## src/rtl/exc_ctrl.sv

```systemverilog
// Exception/interrupt sequencer in front of cop: arbitrates eret/break/syscall/irq,
// drains the pipe, issues one cop op, then redirects the PC. Option: EXC_CTRL_IRQ_MASK_EN.
module exc_ctrl #(
  parameter int IRQ_W        = 6,
  parameter int FLUSH_CYCLES = 2
) (
  input  logic             clk,
  input  logic             rst,
  input  logic [IRQ_W-1:0] irq,
  input  logic             status_ie,
  input  logic             status_exl,
  input  logic             sys_req,
  input  logic             brk_req,
  input  logic             eret_req,
  input  logic [19:0]      code_in,
  input  logic [31:0]      epc_in,
  input  logic             irq_mask_wr,
  input  logic [IRQ_W-1:0] irq_mask_data,
  output logic             stall,
  output logic             flush,
  output logic [3:0]       cop_op,
  output logic [19:0]      cop_code,
  output logic [31:0]      cop_next_pc,
  output logic             redirect_valid,
  output logic [IRQ_W-1:0] irq_ack
);

  localparam logic [3:0] COP_OP_NOP = 4'h0;
  localparam logic [3:0] COP_OP_SYS = 4'h1;
  localparam logic [3:0] COP_OP_BRK = 4'h2;
  localparam logic [3:0] COP_OP_RET = 4'h3;
  localparam int CNT_W = (FLUSH_CYCLES > 1) ? $clog2(FLUSH_CYCLES) : 1;

  typedef enum logic [1:0] {S_IDLE, S_DRAIN, S_ISSUE, S_REDIR} state_t;
  typedef enum logic [1:0] {K_SYS, K_BRK, K_RET, K_IRQ} kind_t;

  state_t             state_q, state_d;
  kind_t              kind_q, kind_d;
  logic [CNT_W-1:0]   cnt_q, cnt_d;
  logic [IRQ_W-1:0]   pend_q, pend_d;
  logic [19:0]        code_q, code_d;
  logic [31:0]        epc_q, epc_d;
  logic [4:0]         idx_q, idx_d;
  logic               flush_q, flush_d;
  logic [3:0]         cop_op_q, cop_op_d;
  logic [19:0]        cop_code_q, cop_code_d;
  logic [31:0]        cop_next_pc_q, cop_next_pc_d;
  logic               redirect_q, redirect_d;
  logic [IRQ_W-1:0]   irq_ack_q, irq_ack_d;
  logic [IRQ_W-1:0]   mask_s;
  logic               irq_ok_s;
  logic               accept_s;

  function automatic logic [4:0] lowest_idx(input logic [IRQ_W-1:0] v);
    logic [4:0] idx;
    idx = 5'd0;
    for (int i = IRQ_W - 1; i >= 0; i--) begin
      if (v[i]) idx = i[4:0];
    end
    return idx;
  endfunction

`ifdef EXC_CTRL_IRQ_MASK_EN
  logic [IRQ_W-1:0] mask_q, mask_d;

  always_comb begin
    if (irq_mask_wr) mask_d = irq_mask_data;
    else             mask_d = mask_q;
  end

  always_ff @(posedge clk) begin
    if (rst) mask_q <= {IRQ_W{1'b1}};
    else     mask_q <= mask_d;
  end

  assign mask_s = mask_q;
`else
  logic unused_mask_s;
  assign mask_s        = {IRQ_W{1'b1}};
  assign unused_mask_s = ^{irq_mask_wr, irq_mask_data};
`endif

  assign irq_ok_s = status_ie & ~status_exl & (|(pend_q & mask_s));

  always_comb begin
    state_d       = state_q;
    kind_d        = kind_q;
    cnt_d         = cnt_q;
    code_d        = code_q;
    epc_d         = epc_q;
    idx_d         = idx_q;
    pend_d        = pend_q | irq;
    accept_s      = 1'b0;
    cop_op_d      = COP_OP_NOP;
    cop_code_d    = 20'h0;
    cop_next_pc_d = 32'h0;
    irq_ack_d     = {IRQ_W{1'b0}};

    case (state_q)
      S_IDLE: begin
        if (eret_req || brk_req || sys_req || irq_ok_s) begin
          accept_s = 1'b1;
          code_d   = code_in;
          epc_d    = epc_in;
          idx_d    = lowest_idx(pend_q & mask_s);
          if (eret_req) begin
            kind_d = K_RET;
            epc_d  = 32'h0;
          end else if (brk_req) begin
            kind_d = K_BRK;
          end else if (sys_req) begin
            kind_d = K_SYS;
          end else begin
            kind_d = K_IRQ;
          end
          if (FLUSH_CYCLES == 0) begin
            state_d = S_ISSUE;
          end else begin
            state_d = S_DRAIN;
            cnt_d   = CNT_W'(FLUSH_CYCLES - 1);
          end
        end else begin
          state_d = S_IDLE;
        end
      end
      S_DRAIN: begin
        if (cnt_q == {CNT_W{1'b0}}) state_d = S_ISSUE;
        else                        cnt_d   = cnt_q - {{(CNT_W-1){1'b0}}, 1'b1};
      end
      S_ISSUE: state_d = S_REDIR;
      S_REDIR: state_d = S_IDLE;
      default: state_d = S_IDLE;
    endcase

    // Outputs are registered, so they are decoded from the state being entered.
    flush_d    = (state_d == S_DRAIN) || (state_d == S_ISSUE);
    redirect_d = (state_d == S_REDIR);
    if (state_d == S_ISSUE) begin
      cop_next_pc_d = epc_d;
      cop_code_d    = code_d;
      case (kind_d)
        K_RET:   cop_op_d = COP_OP_RET;
        K_BRK:   cop_op_d = COP_OP_BRK;
        K_SYS:   cop_op_d = COP_OP_SYS;
        K_IRQ: begin
          cop_op_d   = COP_OP_SYS;
          cop_code_d = {15'h7FFF, idx_d};
          irq_ack_d  = {{(IRQ_W-1){1'b0}}, 1'b1} << idx_d;
          pend_d     = pend_d & ~irq_ack_d;
        end
        default: cop_op_d = COP_OP_NOP;
      endcase
    end else begin
      cop_op_d = COP_OP_NOP;
    end
  end

  always_ff @(posedge clk) begin
    if (rst) begin
      state_q       <= S_IDLE;
      kind_q        <= K_SYS;
      cnt_q         <= {CNT_W{1'b0}};
      pend_q        <= {IRQ_W{1'b0}};
      code_q        <= 20'h0;
      epc_q         <= 32'h0;
      idx_q         <= 5'd0;
      flush_q       <= 1'b0;
      cop_op_q      <= COP_OP_NOP;
      cop_code_q    <= 20'h0;
      cop_next_pc_q <= 32'h0;
      redirect_q    <= 1'b0;
      irq_ack_q     <= {IRQ_W{1'b0}};
    end else begin
      state_q       <= state_d;
      kind_q        <= kind_d;
      cnt_q         <= cnt_d;
      pend_q        <= pend_d;
      code_q        <= code_d;
      epc_q         <= epc_d;
      idx_q         <= idx_d;
      flush_q       <= flush_d;
      cop_op_q      <= cop_op_d;
      cop_code_q    <= cop_code_d;
      cop_next_pc_q <= cop_next_pc_d;
      redirect_q    <= redirect_d;
      irq_ack_q     <= irq_ack_d;
    end
  end

  // stall must cover the accept cycle itself, hence combinational.
  assign stall          = (state_q != S_IDLE) || accept_s;
  assign flush          = flush_q;
  assign cop_op         = cop_op_q;
  assign cop_code       = cop_code_q;
  assign cop_next_pc    = cop_next_pc_q;
  assign redirect_valid = redirect_q;
  assign irq_ack        = irq_ack_q;

endmodule
```

## config.mk

```make
export PLATFORM = ihp-sg13g2
export DESIGN_NAME = exc_ctrl
export DESIGN_NICKNAME = d
export VERILOG_FILES = /design/src/rtl/exc_ctrl.sv
export SDC_FILE = /design/constraint.sdc
export NUM_CORES = 1
export LEC_CHECK = 0
export ABC_AREA = 1
export BUFFER_PORTS_ARGS = -buffer_cell sg13g2_buf_1
export CAP_MARGIN = 20
export CORE_MARGIN = 20
export CORE_UTILIZATION = 35
export DETAILED_ROUTE_END_ITERATION = 16
export HOLD_SLACK_MARGIN = 0.06
export PLACE_DENSITY = 0.66
export SLEW_MARGIN = 10
export SYNTH_ARGS = -nofsm -noshare
export SYNTH_HDL_FRONTEND = slang
export SYNTH_SLANG_ARGS = --single-unit
```

## constraint.sdc

```tcl
create_clock -name clk -period 1.6 [get_ports clk]
set_input_delay 0 -clock clk [delete_from_list [all_inputs] [get_ports clk]]
set_output_delay 0 -clock clk [all_outputs]
set_load 0.005 [all_outputs]
```

## ihp-sg13g2_excerpts/config.mk

```make
# Excerpt of ihp-sg13g2/config.mk
# The design's config.mk overrides what is set with ?=.
export DONT_USE_CELLS += \
sg13g2_lgcp_1 \
sg13g2_sighold \
sg13g2_slgcp_1 \
sg13g2_dfrbp_2
export CORE_MARGIN ?= 17.5
export PLACE_DENSITY ?= 0.65
export MIN_ROUTING_LAYER    ?= Metal2
export MAX_ROUTING_LAYER    ?= Metal5
```

## ihp-sg13g2_excerpts/tech.lef

```lef
# Excerpt of ihp-sg13g2/lef/sg13g2_tech.lef
LAYER Metal1
  TYPE ROUTING ;
  DIRECTION HORIZONTAL ;
  PITCH 0.42 ;
  WIDTH 0.16 ;
END Metal1
LAYER Metal2
  TYPE ROUTING ;
  DIRECTION VERTICAL ;
  PITCH 0.48 ;
  WIDTH 0.20 ;
END Metal2
LAYER Metal3
  TYPE ROUTING ;
  DIRECTION HORIZONTAL ;
  PITCH 0.42 ;
  WIDTH 0.20 ;
END Metal3
LAYER Metal4
  TYPE ROUTING ;
  DIRECTION VERTICAL ;
  PITCH 0.48 ;
  WIDTH 0.20 ;
END Metal4
LAYER Metal5
  TYPE ROUTING ;
  DIRECTION HORIZONTAL ;
  PITCH 0.42 ;
  WIDTH 0.20 ;
END Metal5
# Excerpt of ihp-sg13g2/lef/sg13g2_stdcell.lef
SITE CoreSite
  CLASS CORE ;
  SIZE 0.48 BY 3.78 ;
END CoreSite
```

## ihp-sg13g2_excerpts/setRC.tcl

```tcl
# Excerpt of ihp-sg13g2/setRC.tcl
# Resistance in kohm and capacitance in pF, per um of wire. Final timing uses extracted values instead.
set_layer_rc -layer Metal2 -resistance 2.53519E-03 -capacitance 1.69121E-04
set_layer_rc -layer Metal3 -resistance 1.54329E-03 -capacitance 1.82832E-04
set_layer_rc -layer Metal4 -resistance 6.31424E-04 -capacitance 1.66454E-04
set_layer_rc -layer Metal5 -resistance 6.84051E-04 -capacitance 8.57431E-05
set_wire_rc -signal -resistance 2.07259E-03 -capacitance 1.73072E-04
set_wire_rc -clock -resistance 2.48603E-03 -capacitance 1.44812E-04
```

## ihp-sg13g2_excerpts/cells.lib

```liberty
/* An excerpt, not the whole library; the values are those that the flow read. Cells: for some kinds
   of gate, the type with the most instances after synthesis of the first run. Some cells of the
   worst setup path after layout of the first run are included. Some of that path's arcs have their
   delay table, with only the index points near the path's slews and loads. Other cells, attributes
   and tables are omitted. */
/* ihp-sg13g2/lib/sg13g2_stdcell_typ_1p20V_25C.lib */
library (sg13g2_stdcell_typ_1p20V_25C) {
  delay_model : table_lookup;
  capacitive_load_unit (1,pf);
  leakage_power_unit : "1pW";
  time_unit : "1ns";
  voltage_unit : "1V";
  nom_temperature : 25;
  nom_voltage : 1.2;
  operating_conditions (sg13g2_stdcell_typ_1p20V_25C) {
    process : 1;
    temperature : 25;
    voltage : 1.2;
  }
  lu_table_template (TIMING_DELAY_7x7ds1) {
    variable_1 : input_net_transition;
    variable_2 : total_output_net_capacitance;
  }
  cell (sg13g2_a22oi_1) {
    area : 10.8486;
    cell_leakage_power : 138.865;
    pin (Y) {
      direction : "output";
      function : "!((A1*A2)+(B1*B2))";
    }
    pin (A1) {
      direction : "input";
      capacitance : 0.00310361;
    }
    pin (A2) {
      direction : "input";
      capacitance : 0.00309569;
    }
    pin (B1) {
      direction : "input";
      capacitance : 0.00303787;
    }
    pin (B2) {
      direction : "input";
      capacitance : 0.00301539;
    }
  }
  cell (sg13g2_buf_1) {
    area : 7.2576;
    pin (X) {
      direction : "output";
      function : "A";
      timing () {
        related_pin : "A";
        timing_sense : positive_unate;
        timing_type : combinational;
        cell_fall (TIMING_DELAY_7x7ds1) {
          index_1 ("0.0186, 0.0966");
          index_2 ("0.001, 0.0234");
          values ( \
            "0.0526983, 0.107891", \
            "0.0854813, 0.142136" \
          );
        }
      }
    }
    pin (A) {
      direction : "input";
      capacitance : 0.00226339;
    }
  }
  cell (sg13g2_buf_2) {
    area : 9.072;
    pin (X) {
      direction : "output";
      function : "A";
      timing () {
        related_pin : "A";
        timing_sense : positive_unate;
        timing_type : combinational;
        cell_fall (TIMING_DELAY_7x7ds1) {
          index_1 ("0.0186, 0.0966");
          index_2 ("0.001, 0.0468");
          values ( \
            "0.0610477, 0.122568", \
            "0.0973287, 0.160149" \
          );
        }
      }
    }
    pin (A) {
      direction : "input";
      capacitance : 0.00261926;
    }
  }
  cell (sg13g2_dfrbpq_1) {
    area : 48.9888;
    cell_leakage_power : 510.516;
    pin (Q) {
      direction : "output";
      function : "IQ";
    }
    pin (CLK) {
      direction : "input";
      capacitance : 0.00276968;
    }
    pin (D) {
      direction : "input";
      capacitance : 0.00141962;
    }
    pin (RESET_B) {
      direction : "input";
      capacitance : 0.00508666;
    }
    ff (IQ,IQN) {
      clear : "RESET_B'";
      clocked_on : "CLK";
      next_state : "D";
    }
  }
  cell (sg13g2_dlygate4sd3_1) {
    area : 16.3296;
    pin (X) {
      direction : "output";
      function : "A";
      timing () {
        related_pin : "A";
        timing_sense : positive_unate;
        timing_type : combinational;
        cell_fall (TIMING_DELAY_7x7ds1) {
          index_1 ("0.0186, 0.0966");
          index_2 ("0.001, 0.0234");
          values ( \
            "0.35893, 0.437052", \
            "0.402075, 0.480173" \
          );
        }
      }
    }
    pin (A) {
      direction : "input";
      capacitance : 0.00150175;
    }
  }
  cell (sg13g2_nand2_1) {
    area : 7.2576;
    cell_leakage_power : 81.2456;
    pin (Y) {
      direction : "output";
      function : "!(A*B)";
      timing () {
        related_pin : "A";
        timing_sense : negative_unate;
        timing_type : combinational;
        cell_rise (TIMING_DELAY_7x7ds1) {
          index_1 ("0.0186, 0.0966");
          index_2 ("0.001, 0.0234");
          values ( \
            "0.022718, 0.0868603", \
            "0.0437056, 0.129513" \
          );
        }
      }
    }
    pin (A) {
      direction : "input";
      capacitance : 0.00288593;
    }
    pin (B) {
      direction : "input";
      capacitance : 0.00297812;
    }
  }
  cell (sg13g2_nand3_1) {
    area : 9.072;
    pin (Y) {
      direction : "output";
      function : "!(A*B*C)";
      timing () {
        related_pin : "B";
        timing_sense : negative_unate;
        timing_type : combinational;
        cell_fall (TIMING_DELAY_7x7ds1) {
          index_1 ("0.0186, 0.0966, 0.174");
          index_2 ("0.001, 0.0234, 0.039");
          values ( \
            "0.0533148, 0.188643, 0.281644", \
            "0.0793009, 0.223065, 0.316535", \
            "0.0964369, 0.254611, 0.349713" \
          );
        }
      }
    }
    pin (A) {
      direction : "input";
      capacitance : 0.00287977;
    }
    pin (B) {
      direction : "input";
      capacitance : 0.00300949;
    }
    pin (C) {
      direction : "input";
      capacitance : 0.00297917;
    }
  }
  cell (sg13g2_nor2_1) {
    area : 7.2576;
    cell_leakage_power : 82.9235;
    pin (Y) {
      direction : "output";
      function : "!(A+B)";
    }
    pin (A) {
      direction : "input";
      capacitance : 0.00304068;
    }
    pin (B) {
      direction : "input";
      capacitance : 0.00291906;
    }
  }
  cell (sg13g2_nor2b_1) {
    area : 9.072;
    pin (Y) {
      direction : "output";
      function : "!(A+!B_N)";
      timing () {
        related_pin : "A";
        timing_sense : negative_unate;
        timing_type : combinational;
        cell_rise (TIMING_DELAY_7x7ds1) {
          index_1 ("0.0186, 0.0966");
          index_2 ("0.001, 0.0234");
          values ( \
            "0.035322, 0.168088", \
            "0.0582541, 0.20336" \
          );
        }
      }
    }
    pin (A) {
      direction : "input";
      capacitance : 0.00292348;
    }
    pin (B_N) {
      direction : "input";
      capacitance : 0.00226593;
    }
  }
  cell (sg13g2_nor3_1) {
    area : 9.072;
    pin (Y) {
      direction : "output";
      function : "!(A+B+C)";
      timing () {
        related_pin : "B";
        timing_sense : negative_unate;
        timing_type : combinational;
        cell_rise (TIMING_DELAY_7x7ds1) {
          index_1 ("0.0186, 0.0966, 0.174");
          index_2 ("0.001, 0.0234, 0.039");
          values ( \
            "0.0713288, 0.270165, 0.406929", \
            "0.0964829, 0.298894, 0.436026", \
            "0.112423, 0.325133, 0.462346" \
          );
        }
      }
    }
    pin (A) {
      direction : "input";
      capacitance : 0.00301098;
    }
    pin (B) {
      direction : "input";
      capacitance : 0.00302226;
    }
    pin (C) {
      direction : "input";
      capacitance : 0.00289876;
    }
  }
}
```

* The excerpt's cells in the synthesized netlist of the first run
** Cells by type
- dfrbpq_1 :: number 130, total area 6368.5 um^2
- nor2_1 :: number 109, total area 791.1 um^2
- a22oi_1 :: number 34, total area 368.9 um^2
- nand2_1 :: number 34, total area 246.8 um^2
- buf_1 :: number 22, total area 159.7 um^2
- nor3_1 :: number 13, total area 117.9 um^2
- nand3_1 :: number 12, total area 108.9 um^2
- nor2b_1 :: number 5, total area 45.4 um^2
- buf_2 :: number 4, total area 36.3 um^2
- types not in the excerpt (13) :: number 117, total area 1045.1 um^2
- all cells :: number 480, total area 9288.4 um^2

* Worst setup path after layout of the first run, arc by arc
Loads are pin plus wire capacitance. Wire resistance can move a delay away from a plain table lookup.
** Start of the path
- Path kind :: in2reg
- Input arrival :: 0.0000 ns
** Arcs
- dlygate4sd3_1 :: pins A to X, edge in and out fall to fall, input wire delay 0.0000 ns, input slew 0.0000 ns, load capacitance 0.0031 pF, cell delay 0.3560 ns
- buf_1 :: pins A to X, edge in and out fall to fall, input wire delay 0.0000 ns, input slew 0.0372 ns, load capacitance 0.0036 pF, cell delay 0.0668 ns
- nor2b_1 :: pins A to Y, edge in and out fall to rise, input wire delay 0.0000 ns, input slew 0.0218 ns, load capacitance 0.0082 pF, cell delay 0.0793 ns
- dlygate4sd3_1 :: pins A to X, edge in and out rise to rise, input wire delay 0.0001 ns, input slew 0.0836 ns, load capacitance 0.0054 pF, cell delay 0.3943 ns
- nand3_1 :: pins B to Y, edge in and out rise to fall, input wire delay 0.0001 ns, input slew 0.0430 ns, load capacitance 0.0040 pF, cell delay 0.0796 ns
- nand2_1 :: pins A to Y, edge in and out fall to rise, input wire delay 0.0000 ns, input slew 0.0637 ns, load capacitance 0.0038 pF, cell delay 0.0443 ns
- nand2_1 :: pins A to Y, edge in and out rise to fall, input wire delay 0.0000 ns, input slew 0.0339 ns, load capacitance 0.0090 pF, cell delay 0.0697 ns
- nand2_1 :: pins A to Y, edge in and out fall to rise, input wire delay 0.0000 ns, input slew 0.0759 ns, load capacitance 0.0210 pF, cell delay 0.1096 ns
- nand3_1 :: pins B to Y, edge in and out rise to fall, input wire delay 0.0002 ns, input slew 0.1027 ns, load capacitance 0.0046 pF, cell delay 0.1041 ns
- buf_2 :: pins A to X, edge in and out fall to fall, input wire delay 0.0000 ns, input slew 0.0710 ns, load capacitance 0.0442 pF, cell delay 0.1431 ns
- buf_1 :: pins A to X, edge in and out fall to fall, input wire delay 0.0013 ns, input slew 0.0810 ns, load capacitance 0.0225 pF, cell delay 0.1328 ns
- nor3_1 :: pins B to Y, edge in and out fall to rise, input wire delay 0.0002 ns, input slew 0.0781 ns, load capacitance 0.0032 pF, cell delay 0.1107 ns
** End of the path
- Arrival :: 1.6923 ns
- Required time :: 1.8303 ns
- Path slack :: 0.1381 ns

==> metrics.md, run 1 <==
| Metric | Value |
|---|---|
| Outcome | finished, violations left |
| Failing checks | fanout limit |
| N_diodes | 0 |
| Worst EP required | 1830 ps |
| Hold WC Path Type | input pin to flip-flop |
| Sequential fraction of design power | 49.3% |
| FF+latch area | 6369 um^2 |
| Vias | 4077 |
| Final period util | 91.37% |
| H-tree depth | 5 |
| Net Sw Power | 0.001615 W |
| CTS tree | built |
| Final min period | 1462 ps |
| Count of different cell masters after synthesis | 22 |
| Max-fanout violation count | 1 |
| Count of final setup violators | 0 |
| Syn avg cell area | 19.35 um^2 |
| GR Overflow Total | 0 |
| Crit path DAT | 1690 ps |
| DR DRC count | 0 |
| CP most frequent cell | nand2_1 |
| Die Ht | 202.9 um |
| First-pass GRT wire length | 29450 um |
| Clock Power Share | 43.4% |
| Combinational Power Share | 7.3% |
| I/O pin total | 137 |
| Root Driver | buf_8 |
| PortBufs | 127 |
| Starting Density | 35.96% |
| GRT Total Usage | 6.312% |
| Dpl hpwl | 14080 um |
| Sw frac | 16.95% |
| VDD IR max | 12080 uV |
| Sequential element share of the synthesized area | 68.56% |
| Max-Cap Viols | 0 |
| Final instance area | 13870 um^2 |
| Layout area overhead | 49.36% |
| Iteration-0 DRC Markers | 105 |
| Drt first pass iters | 4 |
| Ranking of synthesized cells by area | dfrbpq_1 69%, nor2_1 8.5%, a22oi_1 4.0% |
| Hold WS | 195.9 ps |
| Largest net degree at the start of global routing | 17 |
| Reg2reg setup slack | 160 ps |
| Max Fclk | 684.0 MHz |
| Fillers | 1401 |
| Bufs on Longest Clock Path | 3 |
| Worst path cell trace | dlygate4sd3_1, buf_1, nor2b_1, dlygate4sd3_1, nand3_1, nand2_1, nand2_1, nand2_1, nand3_1, buf_2, buf_1, nor3_1 |
| Pwr/cell area | 687.0 nW/um^2 |
| Leading cell type in the layout, fill and taps excluded | buf_1 |
| Crit-path max FO | 8 |
| Final TNS setup | 0 ps |
| Number of global-route vias before repair | 4395 |
| FF-to-FF End | cop_code[0] |
| Core Footprint | 25830 um^2 |
| Number of routed nets with antenna violations | 0 |
| Share of layout cells above drive strength 1 | 8.381% |
| Max transition margin | 89.59% |
| Placed Cells incl. Taps | 756 |
| Number of synthesis warnings | 1 |
| Final hold vios | 0 |
| Metal3 wire len | 7971 um |
| Synth top area share | 68.56% |
| Mapped cell area | 9290 um^2 |
| Final WL | 18970 um |
| Wl on Metal2 | 10870 um |
| Commonest non-fill, non-tap cells in the layout | 164 x buf_1, 130 x dfrbpq_1, 130 x tiehi, 109 x nor2_1, 64 x dlygate4sd3_1 |
| Tapcell Cnt | 0 |
| Metal4 wire length | 135 um |
| Worst skew pair latency | 370 ps |
| Worst-path clk slew | 20 ps |
| Reg2Reg Depth | 11 |
| Die area | 41170 um^2 |
| P_int | 0.007916 W |
| Slowest cell on crit path | dlygate4sd3_1 |
| Post-synthesis cell count | 480 |
| Pleak | 843.8 nW |
| Die extent in x | 202.9 um |
| Vias per cell | 4.681 |
| Max-slew violation count | 0 |
| RSZ-0062 raised after global routing | false |
| Power, Total | 0.009532 W |
| Largest area contributor in the netlist | dfrbpq_1 |
| Worst hold start | status_ie |
| FF-to-FF Start | pend_q[3] |
| Final-stage net count | 943 |
| GP Congestion | 0.5218 |
| Multi-input logic area | 2540 um^2 |
| Slew @ Worst Pin | 261.0 ps |
| Clock sinks | 130 |
| FP Rows | 42 |
| Initial antenna violation count | 0 |
| Non-filler cells, final | 871 |
| CTS Buf Count | 49 |
| DP Area | 11300 um^2 |
| Crit end category | flip-flop |
| Hold endpoint | kind_q[0] |
| Clock skew | 4.283 ps |
| Worst hold path cell count | 9 |
| Flops & latches, synth | 130 |
| Max stage delay on crit path | 390 ps |
| CP startpoint kind | input pin |
| DR WL/cell | 21.78 um |
| Crit path kind | input pin to flip-flop |
[sequential cells by signal (all words and copies together) (netlist names), 2 cells and up]
signal       cells
code_q          20
cop_code        20
cop_next_pc     32
cop_op           2
epc_q           32
idx_q            5
irq_ack          6
kind_q           2
pend_q           6
state_q          2
[critical path, delay by kind of cell]
family	cells	cell delay (ps)
and+or+nand+nor	7	590
buffers and inverters	5	1090
[cell type report]
type | instances | area share [%]
Sequential cell | 130 | 45.90
Timing Repair Buffer | 238 | 16.99
Tie cell | 132 | 6.905
Multi-Input combinational cell | 295 | 18.31
Clock inverter | 2 | 0.07846
Inverter | 25 | 0.9808
Clock buffer | 49 | 10.84
[cells in the mapped netlist, drive strengths merged]
| cell | n |
|---|---|
| a21oi | 24 |
| a221oi | 1 |
| a22oi | 34 |
| buf | 28 |
| dfrbpq | 130 |
| inv | 25 |
| mux2 | 2 |
| nand2 | 39 |
| nand2b | 22 |
| nand3 | 12 |
| nor2 | 115 |
| nor2b | 5 |
| nor3 | 15 |
| o21ai | 26 |
| tiehi | 1 |
| tielo | 1 |
[worst max path at each step]
stage                     slack (ps)       start           to
after floorplan                  380   pend_q[3]    pend_q[3]
after global placement           160   pend_q[3]  cop_code[0]
after detailed placement         130   pend_q[5]  cop_code[0]
after CTS                        120   pend_q[5]    cop_op[1]
after global routing              10   pend_q[3]   irq_ack[2]
final                            140  status_exl   irq_ack[5]
[repair_timing]
item | in CTS | in global routing
endpoints found under the setup margin | 0 | 4
hold buffers | 64 | 0
resized for setup | 0 | 3
setup buffers | 0 | 0
endpoints found under the hold margin | 112 | 0
[metrics by stage]
step,util [%],worst slack [ps]
2_1_floorplan,-,378.3
5_1_grt,53.71,11.25
3_3_place_gp,43.76,156.7
3_5_place_dp,43.76,125.6
6_report,53.71,138.1
4_1_cts,53.67,124.4
[layer usage]
layer   GRT usage [%]  share of wire [%]  vias up
Metal1              -                  -     2337
Metal2          16.25                 57     1710
Metal3          9.733                 42       30
Metal4              0               0.71        0
Metal5              0                  0        -
[cells by family after synthesis]
group,share of synthesized area (%)
AO/OA/AOI/OAI,9.011
other,0.1563
AND/OR/NAND/NOR,17.89
multiplexers,0.3907
flip-flops,68.56
buffers and inverters,3.985
[power groups by stage]
stage	registers, W	logic (W)	clock network (W)
2_1_floorplan	0.00472	0.000387	0
3_3_place_gp	0.00472	0.000591	0
3_5_place_dp	0.00473	0.000599	0
4_1_cts	0.00470	0.000701	0.00420
5_1_grt	0.00470	0.000792	0.00438
6_report	0.00470	0.000699	0.00414
No activity file was read; power rests on OpenSTA's default activity.
==> inputs of run 2 (changes only) <==
--- a/config.mk
+++ b/config.mk
@@ -5,13 +5,13 @@
 export SDC_FILE = /design/constraint.sdc
 export NUM_CORES = 1
 export LEC_CHECK = 0
-export ABC_AREA = 1
 export BUFFER_PORTS_ARGS = -buffer_cell sg13g2_buf_1
 export CAP_MARGIN = 20
 export CORE_MARGIN = 20
 export CORE_UTILIZATION = 35
 export DETAILED_ROUTE_END_ITERATION = 16
 export HOLD_SLACK_MARGIN = 0.06
+export MAX_ROUTING_LAYER = Metal4
 export PLACE_DENSITY = 0.66
 export SLEW_MARGIN = 10
 export SYNTH_ARGS = -nofsm -noshare
==> run 2 against run 1 <==
Compared with the run above: power down 0.35%; design area increased by 3.8%; largest power group unchanged; clock power about the same; the flow still finishes with violations (fanout limit); core utilization decreased by 0.96 points; non-clock buffer count increased by 3.
==> metrics.md, run 2 <==
| Metric | Value |
|---|---|
| Outcome | finished, violations left |
| Failing checks | fanout limit |
| FF-to-FF End | code_q[4] |
| Net Sw Power | 0.001556 W |
| Reg2reg setup slack | 80 ps |
| Clock skew | 3.439 ps |
| Flops & latches, synth | 130 |
| Core Footprint | 27310 um^2 |
| First-pass GRT wire length | 29200 um |
| Sequential element share of the synthesized area | 64.12% |
| Max transition margin | 88.15% |
| Pwr/cell area | 659.4 nW/um^2 |
| GRT Total Usage | 8.363% |
| DP Area | 11840 um^2 |
| Metal4 wire length | 139 um |
| Starting Density | 36.37% |
| Hold WS | 123.2 ps |
| Dpl hpwl | 14350 um |
| Leading cell type in the layout, fill and taps excluded | buf_1 |
| Count leader, synth | dfrbpq_1 |
| Max-slew violation count | 0 |
| I/O pin total | 137 |
| Slowest cell on crit path | dlygate4sd3_1 |
| Crit path kind | flip-flop to flip-flop |
| CTS Buf Count | 49 |
| Power, Total | 0.009498 W |
| Die extent in x | 208.5 um |
| Final period util | 95.21% |
| Number of routed nets with antenna violations | 0 |
| Syn avg cell area | 19.55 um^2 |
| Worst path cell trace | nor4_2, a21oi_2, o21ai_1, buf_4, buf_8, nand2_1, a21oi_1, dlygate4sd3_1 |
| Max-Cap Viols | 0 |
| FF-to-FF Start | pend_q[1] |
| Iteration-0 DRC Markers | 169 |
| Count of different cell masters after synthesis | 27 |
| Vias per cell | 4.596 |
| P_int | 0.007942 W |
| CTS tree | built |
| H-tree depth | 5 |
| Worst skew pair latency | 360 ps |
| Wl on Metal2 | 10710 um |
| GP Congestion | 0.6440 |
| Synth cell count leaders | 130 x dfrbpq_1, 90 x and2_1, 59 x o21ai_1 |
| Die area | 43450 um^2 |
| Final min period | 1523 ps |
| N_diodes | 0 |
| Hold WC Path Type | input pin to flip-flop |
| Sw frac | 16.38% |
| Crit path DAT | 1770 ps |
| Synthesized-area fraction occupied by and/or/nand/nor cells | 19.80% |
| Mapped cell area | 9932 um^2 |
| Post-synthesis mux area share | 3.471% |
| PortBufs | 127 |
| Slew @ Worst Pin | 297.2 ps |
| Largest family of logic cells by synthesized area | simple AND/OR/NAND/NOR gates |
| Drt first pass iters | 4 |
| Metal3 wire len | 8302 um |
| Clock sinks | 130 |
| Count of final setup violators | 0 |
| Max Fclk | 656.4 MHz |
| Max-fanout violation count | 1 |
| Share of layout cells above drive strength 1 | 6.667% |
| PnR worst setup slack | 76.61 ps |
| Worst slack at placement | 167.8 ps |
| Pleak | 909.7 nW |
| Clock Power Share | 43.4% |
| Largest area contributor in the netlist | dfrbpq_1 |
| Final WL | 19160 um |
| XOR/XNOR Fraction of Synth Area | 0% |
| Compound-Gate Fraction of Synth Area | 7.544% |
| Worst EP required | 1850 ps |
| CP startpoint kind | flip-flop |
| Worst-path clk slew | 30 ps |
| Prevailing post-synth register cell | dfrbpq_1 |
| Commonest non-fill, non-tap cells in the layout | 172 x buf_1, 130 x dfrbpq_1, 130 x tiehi, 90 x and2_1, 63 x dlygate4sd3_1 |
| Number of global-route vias before repair | 4367 |
| Bufs on Longest Clock Path | 3 |
| Die Ht | 208.5 um |
| Crit-path max FO | 8 |
| Crit end category | flip-flop |
| Sequential fraction of design power | 49.2% |
| DR WL/cell | 21.28 um |
| Ranking of synthesized cells by area | dfrbpq_1 64%, and2_1 8.2%, o21ai_1 5.4% |
| GR Overflow Total | 0 |
| Final instance area | 14400 um^2 |
| Worst hold path cell count | 5 |
| Layout area overhead | 45.03% |
| Vias | 4136 |
| Worst hold start | sys_req |
| Initial antenna violation count | 0 |
| FP Rows | 43 |
| Number of synthesis warnings | 1 |
| VDD IR max | 8511 uV |
| Reg2Reg Depth | 8 |
| Final hold vios | 0 |
| Largest net degree at the start of global routing | 17 |
| Combinational Power Share | 7.4% |
| DR DRC count | 0 |
| Final-stage net count | 972 |
| Hold endpoint | kind_q[1] |
| Post-synthesis cell count | 508 |
| Tapcell Cnt | 0 |
| Root Driver | buf_8 |
| Max stage delay on crit path | 370 ps |
| Synth top area share | 64.12% |
==> run 2: cell types whose count changed in the layout (fill, tap and decap cells not counted), moves of 4 or more <==
| cell | previous run | this run |
|---|---|---|
| a21oi_1 | 24 | 15 |
| o21ai_1 | 26 | 59 |
| nand3_1 | 12 | 2 |
| or2_1 | 0 | 4 |
| nand2b_1 | 22 | 43 |
| nand2_1 | 33 | 43 |
| nand2_2 | 6 | 0 |
| mux2_1 | 2 | 19 |
| buf_1 | 164 | 172 |
| nor4_1 | 0 | 4 |
| nor2_2 | 6 | 1 |
| nor2_1 | 109 | 16 |
| and2_1 | 0 | 90 |
| a22oi_1 | 34 | 1 |
==> run 2: kinds of logic after synthesis <==
| kind of cell | count (synthesis) |
|---|---|
| other | 2 |
| flip-flops | 130 |
| buffers and inverters | 54 |
| AO/OA/AOI/OAI | 80 |
| multiplexers | 19 |
| AND/OR/NAND/NOR | 223 |
==> run 2: worst max-delay path: cells and delay by family (launching register included) <==
family | cells | cell delay (ps)
compound gates | 3 | 320
buf+inv | 3 | 610
flops | 1 | 210
simple gates | 2 | 270
==> run 2: area by class of cell <==
type,instances,area [um^2]
Clock buffer,49,1504
Clock inverter,2,10.89
Fill cell,1510,12900
Inverter,24,130.6
Multi-Input combinational cell,322,3066
Sequential cell,130,6369
Tie cell,132,958.0
Timing Repair Buffer,241,2366
==> run 2: stage by stage <==
stage	setup TNS [ps]	utilization, %	std cells
floorplan	0	-	638
global placement	0	43.34	784
detailed placement	0	43.34	784
CTS	0	52.66	898
global route	-43.15	52.75	900
finish	0	52.75	900
==> run 2: how the worst max path moves through the flow <==
stage | startpoint | to | slack (ps)
6_report | pend_q[1] | code_q[4] | 80
2_1_floorplan | pend_q[1] | cop_code[10] | 260
3_3_place_gp | pend_q[1] | cop_next_pc[16] | 190
4_1_cts | pend_q[1] | code_q[3] | 60
5_1_grt | pend_q[1] | code_q[3] | -30
3_5_place_dp | pend_q[1] | cop_next_pc[16] | 170
==> run 2: routing by layer <==
metal / track usage, % / part of all wire (%)
Metal5: - / 0
Metal4: 0 / 0.73
Metal3: 9.487 / 43
Metal2: 15.29 / 56
==> run 2: timing repair <==
action                                 in CTS  in global routing
setup endpoints to repair                   0                  2
resized for setup                           0                  2
endpoints found under the hold margin     116                  0
setup buffers                               0                  2
hold buffers                               63                  0
==> run 2: power by group through the flow <==
stage | clock network, W | registers (W) | logic [W]
floorplan | 0 | 0.00469 | 0.000457
global placement | 0 | 0.00470 | 0.000592
detailed placement | 0 | 0.00471 | 0.000600
CTS | 0.00419 | 0.00467 | 0.000704
global route | 0.00436 | 0.00468 | 0.000793
finish | 0.00412 | 0.00467 | 0.000707
==> inputs of run 3 (changes only) <==
--- a/config.mk
+++ b/config.mk
@@ -5,6 +5,7 @@
 export SDC_FILE = /design/constraint.sdc
 export NUM_CORES = 1
 export LEC_CHECK = 0
+export ABC_AREA = 1
 export BUFFER_PORTS_ARGS = -buffer_cell sg13g2_buf_1
 export CAP_MARGIN = 20
 export CORE_MARGIN = 20
==> run 3 against run 2 <==
Compared with the run above: worst setup slack better by 71 ps; via count fell by 1.2%; critical endpoint is now irq_ack[5]; sequential power barely moved; hold slack better by 59 ps; largest cell class unchanged; the flow still finishes with violations (fanout limit); largest power group unchanged; die area fell by 5.2%; core utilization is 0.94 points higher; design area decreased by 3.7%; power grew 0.38%; sequential cell count unchanged; fmax rose by 4.9%; critical path type is now input pin to flip-flop.
==> metrics.md, run 3 (synthesized netlist as in run 1, its figures left out) <==
| Metric | Value |
|---|---|
| Largest net degree at the start of global routing | 17 |
| Clock skew | 6.742 ps |
| CP bufs+invs | 5 |
| GRT Total Usage | 8.732% |
| Metal3 wire len | 7930 um |
| Drt first pass iters | 4 |
| GR Overflow Total | 0 |
| H-tree depth | 5 |
| FF-to-FF Start | pend_q[3] |
| Bufs on Longest Clock Path | 3 |
| Final instance area | 13870 um^2 |
| Max-fanout violation count | 1 |
| GP Congestion | 0.6463 |
| FF+latch area | 6369 um^2 |
| Final-stage net count | 943 |
| Crit path kind | input pin to flip-flop |
| Outcome | finished, violations left |
| Count of final setup violators | 0 |
| RSZ-0062 raised after global routing | true |
| Number of global-route vias before repair | 4438 |
| Worst EP required | 1840 ps |
| Worst path cell trace | dlygate4sd3_1, buf_1, nor2b_1, dlygate4sd3_1, nand3_1, nand2_1, nand2_1, nand2_1, nand3_1, buf_2, buf_1, nor3_1 |
| Die extent in x | 202.9 um |
| Multi-input logic area | 2537 um^2 |
| CP Depth | 12 |
| CP most frequent cell | nand2_1 |
| Pwr/cell area | 687.4 nW/um^2 |
| CP startpoint kind | input pin |
| Crit-path max FO | 8 |
| Final min period | 1452 ps |
| Reg2Reg Depth | 10 |
| CP startpoint | status_exl |
| Slew @ Worst Pin | 272.5 ps |
| CTS tree | built |
| Max stage delay on crit path | 390 ps |
| Starting Density | 35.96% |
| Worst hold path cell count | 9 |
| Metal4 wire length | 157 um |
| FP Rows | 42 |
| Dpl hpwl | 14080 um |
| Setup Fix Bufs, Post-CTS | 0 |
| Worst-path clk slew | 20 ps |
| N_diodes | 0 |
| Slowest cell on crit path | dlygate4sd3_1 |
| Non-filler cells, final | 871 |
| Die Ht | 202.9 um |
| VDD IR max | 12150 uV |
| PortBufs | 127 |
| Max Fclk | 688.5 MHz |
| DR DRC count | 0 |
| Core Footprint | 25830 um^2 |
| Worst skew pair latency | 370 ps |
| Root Driver | buf_8 |
| DP Area | 11300 um^2 |
| Clock sinks | 130 |
| Crit path max-delay family | buffers and inverters |
| Final WL | 19030 um |
| Crit end category | flip-flop |
| Max-Cap Viols | 0 |
| Number of routed nets with antenna violations | 0 |
| Vias | 4085 |
| Layout area overhead | 49.32% |
| Failing checks | fanout limit |
| Placed Cells incl. Taps | 756 |
| Max transition margin | 89.13% |
| Worst hold start | status_ie |
| CTS Buf Count | 49 |
| Wl on Metal2 | 10940 um |
| Commonest non-fill, non-tap cells in the layout | 164 x buf_1, 130 x dfrbpq_1, 130 x tiehi, 109 x nor2_1, 64 x dlygate4sd3_1 |
| Final period util | 90.77% |
| DR WL/cell | 21.84 um |
| Fillers | 1401 |
| Leading cell type in the layout, fill and taps excluded | buf_1 |
| Initial antenna violation count | 0 |
| Max-slew violation count | 0 |
| Iteration-0 DRC Markers | 133 |
| First-pass GRT wire length | 29430 um |
| Tapcell Cnt | 0 |
| I/O pin total | 137 |
| Hold WC Path Type | input pin to flip-flop |
| Vias per cell | 4.690 |
| Pleak | 844.1 nW |
| Share of layout cells above drive strength 1 | 8.266% |
| Final hold vios | 0 |
| Crit path DAT | 1690 ps |
| Die area | 41170 um^2 |
## run 3: worst paths after layout
path | endpoint | slack, ps
max reg2reg | cop_code[1] | 150
max | irq_ack[5] | 150
min | kind_q[0] | 180
min reg2reg | idx_q[3] | 310
## run 3: cell type report
cell class              count  share of cell area, %
repair buffers            238                  16.99
tie cells                 132                  6.906
inverters                  25                 0.9810
clock buffers              49                  10.84
clock inverters             2                0.07848
multi-input cells         295                  18.29
flip-flops and latches    130                  45.91
## run 3: repair_timing
action	in CTS	in global routing
endpoints found under the hold margin	112	0
hold buffers	64	0
setup endpoints to repair	0	6
gates resized for setup	0	2
## run 3: metrics by stage
stage | TNS [ps] | hold slack [ps] | total power, W | util (%) | worst slack, ps
global route | -5.345 | 193.6 | 0.009879 | 53.69 | -5.345
CTS | 0 | 180.5 | 0.009596 | 53.67 | 124.4
floorplan | 0 | 64.49 | 0.005110 | - | 378.3
finish | 0 | 182.7 | 0.009535 | 53.69 | 147.6
global placement | 0 | 204.5 | 0.005315 | 43.76 | 156.7
detailed placement | 0 | 207.6 | 0.005328 | 43.76 | 125.6
## run 3: power breakdown
part / switching (W) / total (W) / internal [W]
Sequential: 0.0000373 / 0.00470 / 0.00466
Clock: 0.00118 / 0.00414 / 0.00296
Combinational: 0.000404 / 0.000700 / 0.000296
Total: 0.00162 / 0.00953 / 0.00792
## run 3: worst register-to-register path: cells and delay by family (launching register included)
family,cells,stage delay (ps)
AND/OR/NAND/NOR,8,810
buffers and inverters,1,160
flip-flops,1,200
AO/OA/AOI/OAI,1,150
## run 3: metal layers
metal	vias to the layer above	track usage (%)	share of wire, %
Metal1	2335	-	-
Metal2	1722	16.43	57
Metal5	-	-	0
Metal4	0	0	0.83
Metal3	28	9.535	42
